File: config.mk
export PLATFORM = asap7
export DESIGN_NAME = pc_update_unit
export DESIGN_NICKNAME = d
export VERILOG_FILES = /design/src/rtl/pc_update_unit.sv
export SDC_FILE = /design/constraint.sdc
export NUM_CORES = 1
export LEC_CHECK = 0
export ABC_AREA = 0
export ABC_CLOCK_PERIOD_IN_PS = 1080
export BUFFER_PORTS_ARGS = -buffer_cell BUFx2_ASAP7_75t_R
export CAP_MARGIN = 25
export CORE_MARGIN = 0.5
export CORE_UTILIZATION = 61
export CORNER = WC
export DETAILED_ROUTE_END_ITERATION = 12
export PLACE_DENSITY = 0.91
export SLEW_MARGIN = 10
export SYNTH_ARGS = -nofsm -noshare
export SYNTH_HDL_FRONTEND = slang
export SYNTH_SLANG_ARGS = --single-unit
export TNS_END_PERCENT = 100
File: constraint.sdc
# times in ps, capacitances in fF
create_clock -name CLK -period 1080 [get_ports CLK]
set_input_delay 162 -clock CLK [delete_from_list [all_inputs] [get_ports CLK]]
set_output_delay 162 -clock CLK [all_outputs]
set_load 2 [all_outputs]
File: src/rtl/pc_update_unit.sv
// Program-counter register and next-PC sequencer with stall hold and deferred redirect.
// Optional BRANCH_STATS_EN macro adds a saturating taken-redirect counter (branch_count).
module pc_update_unit #(
   parameter int unsigned     PC_W     = 32,
   parameter logic [PC_W-1:0] RESET_PC = '0,
   parameter int unsigned     CNT_W    = 16
) (
   input  logic            CLK,
   input  logic            RESET,
   input  logic            dobranch,
   input  logic            dojump,
   input  logic [7:0]      offset,
   input  logic            busywait,
   output logic [PC_W-1:0] PC,
   output logic [PC_W-1:0] pc_plus4,
   output logic            redirect,
   output logic            pending
`ifdef BRANCH_STATS_EN
   ,
   output logic [CNT_W-1:0] branch_count
`endif
);

   typedef enum logic [1:0] {RUN, HOLD, HOLD_PEND} state_t;

   state_t            state;
   logic [PC_W-1:0]   pend_target;
   logic [PC_W-1:0]   target;
   logic              take;
   logic              load_redirect;

   assign pc_plus4 = PC + PC_W'(4);
   assign take     = dobranch | dojump;
   // Offset is a signed word count: sign-extend, then scale to bytes.
   assign target   = pc_plus4 + {{(PC_W-10){offset[7]}}, offset, 2'b00};

   always_comb begin
      load_redirect = 1'b0;
      case (state)
         RUN:       load_redirect = take & ~busywait;
         HOLD_PEND: load_redirect = ~busywait;
         default:   load_redirect = 1'b0;
      endcase
   end

   always_ff @(posedge CLK or negedge RESET) begin
      if (!RESET) begin
         PC          <= RESET_PC;
         state       <= RUN;
         pend_target <= '0;
         redirect    <= 1'b0;
         pending     <= 1'b0;
      end else begin
         redirect <= load_redirect;
         case (state)
            RUN: begin
               if (!busywait) begin
                  PC <= take ? target : pc_plus4;
               end else if (take) begin
                  pend_target <= target;
                  state       <= HOLD_PEND;
                  pending     <= 1'b1;
               end else begin
                  state <= HOLD;
               end
            end
            HOLD: begin
               if (!busywait) begin
                  PC    <= pc_plus4;
                  state <= RUN;
               end
            end
            HOLD_PEND: begin
               if (!busywait) begin
                  PC      <= pend_target;
                  state   <= RUN;
                  pending <= 1'b0;
               end
            end
            default: begin
               state   <= RUN;
               pending <= 1'b0;
            end
         endcase
      end
   end

`ifdef BRANCH_STATS_EN
   always_ff @(posedge CLK or negedge RESET) begin
      if (!RESET) begin
         branch_count <= '0;
      end else if (load_redirect && (branch_count != '1)) begin
         branch_count <= branch_count + CNT_W'(1);
      end
   end
`endif

endmodule

# Yosys cells after proc, flatten, opt, wreduce, memory -nomap -nowiden
# Cells that the tools add are included.
# op_classes
addsub,2
n_eq_ne,8
muxes,14
n_bitwise,4
reduce_logical,7
# ops
operator,n
32-bit 2-to-1 mux,4
32-bit one-hot mux with 3 select lines,1
"32-bit by 3-bit adder with 32-bit output, second input constant",1
32-bit adder,1
"2-bit != test, second input constant",6
4-bit AND reduction,2
2-bit 2-to-1 mux,3
2-bit one-hot mux with 2 select lines,1
1-bit 2-to-1 mux,3
1-bit one-hot mux with 3 select lines,1
3-bit AND reduction,1
3-bit nonzero test,1
"2-bit by 1-bit equality test with 1-bit output, second input constant",1
"2-bit equality test, second input constant",1
2-bit logical NOT,1
1-bit NOT,2
1-bit one-hot mux with 2 select lines,1
2-bit AND reduction,1
2-bit OR reduction,1
1-bit AND,1
1-bit bitwise OR,1
# totals
ff_bits,68
in_bits,13
output_inout_bits,66
wordCells,40

# Depth between registers and ports, before layout
# Gate-level depths: netlist of the first run.
# depth
depth_word,5
ltp_mapped,15
mapped_depth_nobuf,12

# Worst setup path before layout of the first run
# No wires, ideal clock.
# synth_path
path_type,reg-to-reg
start,reg PC[4]
end,reg PC[29]
setup_time_ps,39.3
arrival_time_ps,760.4
required_ps,1040.7
path_slack_ps,280.3
path_stages_with_launch,14
n_path_buf,2
period_less_slack_ps,799.7
cell_sequence,DFFASRHQNx1 > BUFx6f > OR5x1 > BUFx6f > OR4x1 > OR3x1 > XNOR2x2 > INVx2 > AND5x1 > OA211x2 > OA211x2 > OA211x2 > OR4x1 > AOI22x1
# synth_between
elab_chain_len,5
elab_cells_between_ends,6
cone_classes,add/sub: 2; mux: 4
# synth_lines
item,line_no,source
from (decl),14,"output logic [PC_W-1:0] PC,"
from (signal assigned),58,PC <= take ? target : pc_plus4;
from (signal assigned),69,PC <= pc_plus4;
from (signal assigned),75,PC <= pend_target;
32-bit by 3-bit adder with 32-bit output,32,assign pc_plus4 = PC + PC_W'(4);
via pc_plus4[18],15,"output logic [PC_W-1:0] pc_plus4,"
32-bit adder,35,"assign target = pc_plus4 + {{(PC_W-10){offset[7]}}, offset, 2'b00};"
32-bit 2-to-1 mux,58,
32-bit 2-to-1 mux,57,if (!busywait) begin
32-bit one-hot mux with 3 select lines,55,case (state)
# The timed path passes the listed nets, and every way through them passes these cells. The select of a mux whose other input is x is not followed.
# A chain may end at the register's enable or synchronous reset.

# Worst setup path after layout of the first run
# layout_path
start,reg PC[10]
end,reg PC[29]
# layout_between
elab_chain_len,5
elab_cells_between_ends,6
cone_classes,add/sub: 2; mux: 4
# layout_lines
item,line_no
32-bit by 3-bit adder with 32-bit output *,32
32-bit adder,35
32-bit 2-to-1 mux,58
32-bit 2-to-1 mux,57
32-bit one-hot mux with 3 select lines *,55
# Mark *: on every way between the ends. The rest lies on a longest branch, timed or not. The select of a mux whose other input is x is not followed.

==> results.cfg, run 1 <==
[timing]
rsz0062_at_grt = false
fin_setup_tns_ps = 0
final_hold_viol_count = 0
fin_crit_ps = 913
period_share = 0.845
finClkSkew_ps = 7.02
clock.fmax_mhz = 1100
setup_viol = 0
slew_headroom = 0.202
worst_pin_slew_ps = 255
slew_viol_final = 0

[cells_and_area]
seq_area_um2 = 25.8
nets = 958
antenna_cells = 0
area_growth_pct = 8.74
final_layout_size_suffix_gt1_frac = 0.385
fillers = 932
multi_input_area_um2 = 73.2

[synth]
synth_seq_area_share = 0.241
synth_ff_type = DFFASRHQNx1
synth_area_um2 = 107
synth_largest_area_cell = DFFASRHQNx1
yosys.area.top_type_share = 0.241
yosysWarnings = 1
synth_commonest_cells = OA21x2 (74), DFFASRHQNx1 (68), INVx1 (65)
synth_seq_cells = 68
synth.most_common_cell = OA21x2
netlist_instances = 840
synthArstFlopShare = 1.00
synth.avg_cell_area_um2 = 0.128
synth_cell_type_count = 47
synth.area.top_cells = DFFASRHQNx1 (24%), XNOR2x2 (9.4%), OA21x2 (7.1%)

[worst_setup_path]
cp_slowest_stage_delay_ps = 154
cp.required_ps = 1145
cp-end-kind = flop
path_depth = 11
cp_top_family = simple AND/OR/NAND/NOR gates
path_buf_inv = 1
crit_type = reg -> reg
slowest_stage = DFFASRHQNx1
worstPathMaxFanout = 14
path_cells = OR5x1, OR4x1, OR4x1, NAND2x1, INVx1, AND5x1, OA211x2, OA211x2, OA211x2, OR4x1, AOI22x1
worstPathArrival_ps = 978
reg2reg_depth = 11
critPathLaunchType = flop

[placement]
dpl.hpwl_um = 1860
io_buffer_count = 78
gp_congestion = 0.615

[run]
maxCapViolations = 0

[status]
status = finished clean

[die]
rows = 48
die_w_um = 14.3
core_area_um2 = 171
pin_count = 79
start_util = 0.627
fp.dieH_um = 14.3
die_area_um2 = 203

[drt]
top_layer = M5
drtPass1Iterations = 4
wl_m4_um = 355
wl_um = 2550
wl_per_cell_um = 2.44
first_iter_violations = 262
wl_m2_um = 801
via_per_inst = 8.54
vias = 8921
dr_wl_m3_um = 1330
drtAntennaViolNets = 0
drc = 0

[clock_tree]
cts-root-buf = BUFx4
post_cts_resized = 0
clock-sinks = 68
clk_latency_ps = 99
clockBufferDepth = 2
clk_pin_slew_ps = 39
cts_tree = done
numCtsBuffers = 9
htree_levels = 3
holdBufCountCts = 0
cts_setup_buffers = 0

[grt]
grt_overflow_total = 0
grt_pass1_wl_um = 3930
grt_max_degree = 44
grt_pass1_vias = 7719
grtUsageTotal = 0.151

[hold_path]
hp-class = reg -> reg
hold_depth = 1

[pwr]
cellLeakagePower_nw = 1050
power_uw = 486
power.density_mw_per_mm2 = 4170
vdd_drop_max_mv = 1.25
worst paths after layout:
kind | to | slack [ps] | from
max in group asynchronous | PC[9] | 794 | RESET
setup reg to reg | PC[29] | 167 | PC[10]
hold reg to reg | pend_target[23] | 82 | pend_target[23]
setup / recovery | PC[29] | 167 | PC[10]
hold / removal | pend_target[23] | 82 | pend_target[23]
min in group asynchronous | PC[30] | 84 | RESET
logic make-up (layout without fill, tap and decap cells):
kind of cell               count (synthesis)  count (layout)  synth area share
AOI/OAI and AO/OA                        294             294             0.332
xor gates and xnor gates                  68              68             0.102
adders and majority gates                  5               5           0.00681
buffers and inverters                    133             175            0.0758
DFF                                       68              68             0.241
other                                      1              68          0.000408
and+or+nand+nor                          271             271             0.242
flip-flops by register name (all words and copies together), names as in the netlist:
signal	count
state	2
PC	32
pending	1
pend_target	32
redirect	1
area by class of cell:
cell class,instances,share of cell area
clock buffers,9,0.00789
clock inverters,7,0.00964
inverters,72,0.0287
multi-input cells,638,0.628
flip-flops and latches,68,0.221
well taps,96,0.0240
tie cells,68,0.0255
repair buffers,87,0.0547
per-stage QoR:
step / std cells / utilization / hold slack (ps) / cell area, um^2 / worst slack (ps)
after CTS: 1045 / 0.682 / 83.2 / 116 / 178
after floorplan: 907 / - / 79.4 / 110 / 280
after global placement: 1029 / 0.670 / 84.2 / 114 / 196
final: 1045 / 0.682 / 82.4 / 116 / 167
after detailed placement: 1029 / 0.670 / 84.0 / 114 / 182
after global routing: 1045 / 0.682 / 85.1 / 116 / 152
cell usage in the layout, fill, tap and decap left out, types with 10 or more instances in the layout:
cell type | Yosys | routed
AND3x1 | 19 | 19
OR5x1 | 16 | 16
BUFx2 | 55 | 85
OR2x2 | 19 | 19
XNOR2x2 | 63 | 63
OA31x2 | 10 | 10
AOI21x1 | 17 | 17
OAI21x1 | 36 | 36
NOR3x1 | 11 | 11
NAND2x1 | 54 | 54
AO221x1 | 20 | 20
INVx1 | 65 | 64
AND2x2 | 29 | 29
AND4x1 | 11 | 11
OR3x1 | 41 | 41
DFFASRHQNx1 | 68 | 68
AO21x1 | 63 | 63
TIEHIx1 | 1 | 68
OA21x2 | 74 | 74
OA211x2 | 27 | 27
NOR2x1 | 37 | 37
OR4x1 | 23 | 23
report_power, final:
part | switching (mW) | internal, mW | total (mW)
clock | 0.0263 | 0.0151 | 0.0414
sequential | 0.0298 | 0.0905 | 0.120
combinational | 0.162 | 0.161 | 0.324
total | 0.218 | 0.266 | 0.486
per-layer routing:
metal / vias to the layer above / global-route usage
M5: 0 / 0.0331
M4: 81 / 0.0297
M7: - / 0
M2: 4819 / 0.342
M3: 855 / 0.324
M6: 0 / 0
M1: 3166 / -
(Power assumes the default switching activity.)
==> run 2: changes to the inputs <==
- ABC_CLOCK_PERIOD_IN_PS: 1080 -> 740
- CORE_UTILIZATION: 61 -> 55
- PLACE_DENSITY: 0.91 -> 0.87
- clock period: 1080 -> 740 ps (I/O delays scaled with it)
==> results.cfg, run 2 (synthesis gave the netlist of run 1 again) <==
[grt]
grt_pass1_wl_um = 4200
grtUsageTotal = 0.147
grt_pass1_vias = 8440
grt_max_degree = 47
grt_overflow_total = 0

[pwr]
power.internal_uw = 449
seq_power_share = 0.203
power.switching_uw = 332
swShare = 0.424
combPwrFrac = 0.705
power.density_mw_per_mm2 = 6110
cellLeakagePower_nw = 1260
clockPowerShare = 0.091
power_uw = 782
vdd_drop_max_mv = 1.61

[timing]
fin_crit_ps = 774
clock.fmax_mhz = 1290
slew_headroom = 0.243
period_share = 1.05
worst_pin_slew_ps = 242
finClkSkew_ps = 6.24
setup_viol = 23
fin_ws_ps = -34.0
rsz0062_at_grt = true
slew_viol_final = 0
final_hold_viol_count = 0

[cells_and_area]
area_growth_pct = 19.5
largestRegisters = PC: 32 flops, pend_target: 32 flops, state: 2 flops
post-route-util = 0.670
antenna_cells = 0
fillers = 946
final_layout_size_suffix_gt1_frac = 0.468
nets = 1091
final_area_um2 = 128
final_cell_mix = BUFx2 (186), OA21x2 (74), DFFASRHQNx1 (68), TIEHIx1 (68), XNOR2x2 (63)
mostFrequentLayoutCell = BUFx2

[worst_setup_path]
worstPathArrival_ps = 841
cp_slowest_stage_delay_ps = 98
critPathLaunchType = flop
cp_top_family = simple AND/OR/NAND/NOR gates
crit_type = reg -> reg
slowest_stage = DFFASRHQNx1
cp.required_ps = 807
path_cells = OR5x1, OR4x1, BUFx3, OR4x1, XNOR2x2, INVx4, AND5x1, AO21x1, AO21x1, AO221x1, AND3x1, OA31x2
worstPathMaxFanout = 8
path_buf_inv = 2
cp-end-kind = flop

[drt]
wl_per_cell_um = 2.32
vias = 9368
drc = 0
via_per_inst = 7.91
drtPass1Iterations = 4
first_iter_violations = 241
drtAntennaViolNets = 0
wl_um = 2740

[placement]
postPlaceCellArea_um2 = 124
gp_congestion = 0.619
dpl.hpwl_um = 2070
io_buffer_count = 78

[clock_tree]
htree_levels = 3
cts-root-buf = BUFx4
numCtsBuffers = 9
clockBufferDepth = 2
clk_pin_slew_ps = 38
clk_latency_ps = 96
cts_tree = done
clock-sinks = 68

[die]
fp.dieH_um = 15.0
die_w_um = 15.0
core_area_um2 = 191
start_util = 0.560
die_area_um2 = 224
pin_count = 79
rows = 51

[hold_path]
hp-class = in -> async

[status]
status = complete, but fails checks
violations = setup timing

[run]
maxCapViolations = 0
==> run 2: worst reg2reg max path, stage by stage, from the launching register on <==
cell and delay [ps]:
DFFASRHQNx1 98, OR5x1 88, OR4x1 77, BUFx3 40, OR4x1 67, XNOR2x2 56
INVx4 22, AND5x1 61, AO21x1 41, AO21x1 40, AO221x1 65, AND3x1 50
OA31x2 41
==> run 2: repair_timing <==
item | CTS | global route
pin swaps | 9 | 13
setup buffers | 9 | 8
resized for setup | 9 | 20
hold buffers | 0 | 0
endpoints found under the setup margin | 12 | 33
endpoints found under the hold margin | 0 | 0
==> run 2: power by group through the flow <==
| stage | clock network, mW | logic (mW) | registers, mW |
|---|---|---|---|
| 6_report | 0.0712 | 0.552 | 0.159 |
| 5_1_grt | 0.0739 | 0.572 | 0.161 |
| 4_1_cts | 0.0711 | 0.541 | 0.159 |
| 3_5_place_dp | 0 | 0.536 | 0.161 |
| 3_3_place_gp | 0 | 0.530 | 0.160 |
| 2_1_floorplan | 0 | 0.411 | 0.162 |
==> run 2: metal layers <==
layer / part of all wire / vias to the layer above / GRT usage / routed length [um]
M4: 0.12 / 81 / 0.0269 / 326
M1: - / 3430 / - / -
M6: 0 / 0 / 0 / 0
M7: 0 / - / 0 / 0
M3: 0.53 / 759 / 0.321 / 1450
M2: 0.32 / 5098 / 0.330 / 889
M5: 0.027 / 0 / 0.0336 / 75
==> run 2: per-stage QoR <==
stage / cells / setup WS [ps] / hold slack [ps] / setup TNS (ps)
finish: 1184 / -34.0 / 31.8 / -342
global placement: 1154 / 1.48 / 82.9 / 0
CTS: 1177 / -26.2 / 31.4 / -242
global route: 1184 / -40.6 / 29.5 / -589
detailed placement: 1154 / -7.74 / 86.7 / -14.7
floorplan: 907 / -50.1 / 79.4 / -378
==> run 2: final timing paths <==
kind / end / cells after the start / slack (ps) / from
setup / recovery: PC[30] / 12 / -34 / PC[2]
hold / removal: pend_target[19] / 1 / 32 / RESET
setup reg to reg: PC[30] / 12 / -34 / PC[2]
hold reg to reg: pend_target[23] / 1 / 86 / pend_target[23]
max in group asynchronous: pend_target[10] / 2 / 541 / RESET
min in group CLK: state[1] / 2 / 62 / busywait
==> run 2: cell type report <==
type | instances | area [um^2] | area share
flip-flops and latches | 68 | 25.8 | 0.201
tie cells | 68 | 2.97 | 0.0232
repair buffers | 220 | 17.3 | 0.135
clock inverters | 3 | 0.277 | 0.00216
multi-input cells | 638 | 73.5 | 0.574
inverters | 72 | 3.41 | 0.0267
clock buffers | 13 | 1.74 | 0.0136
well taps | 102 | 2.97 | 0.0232
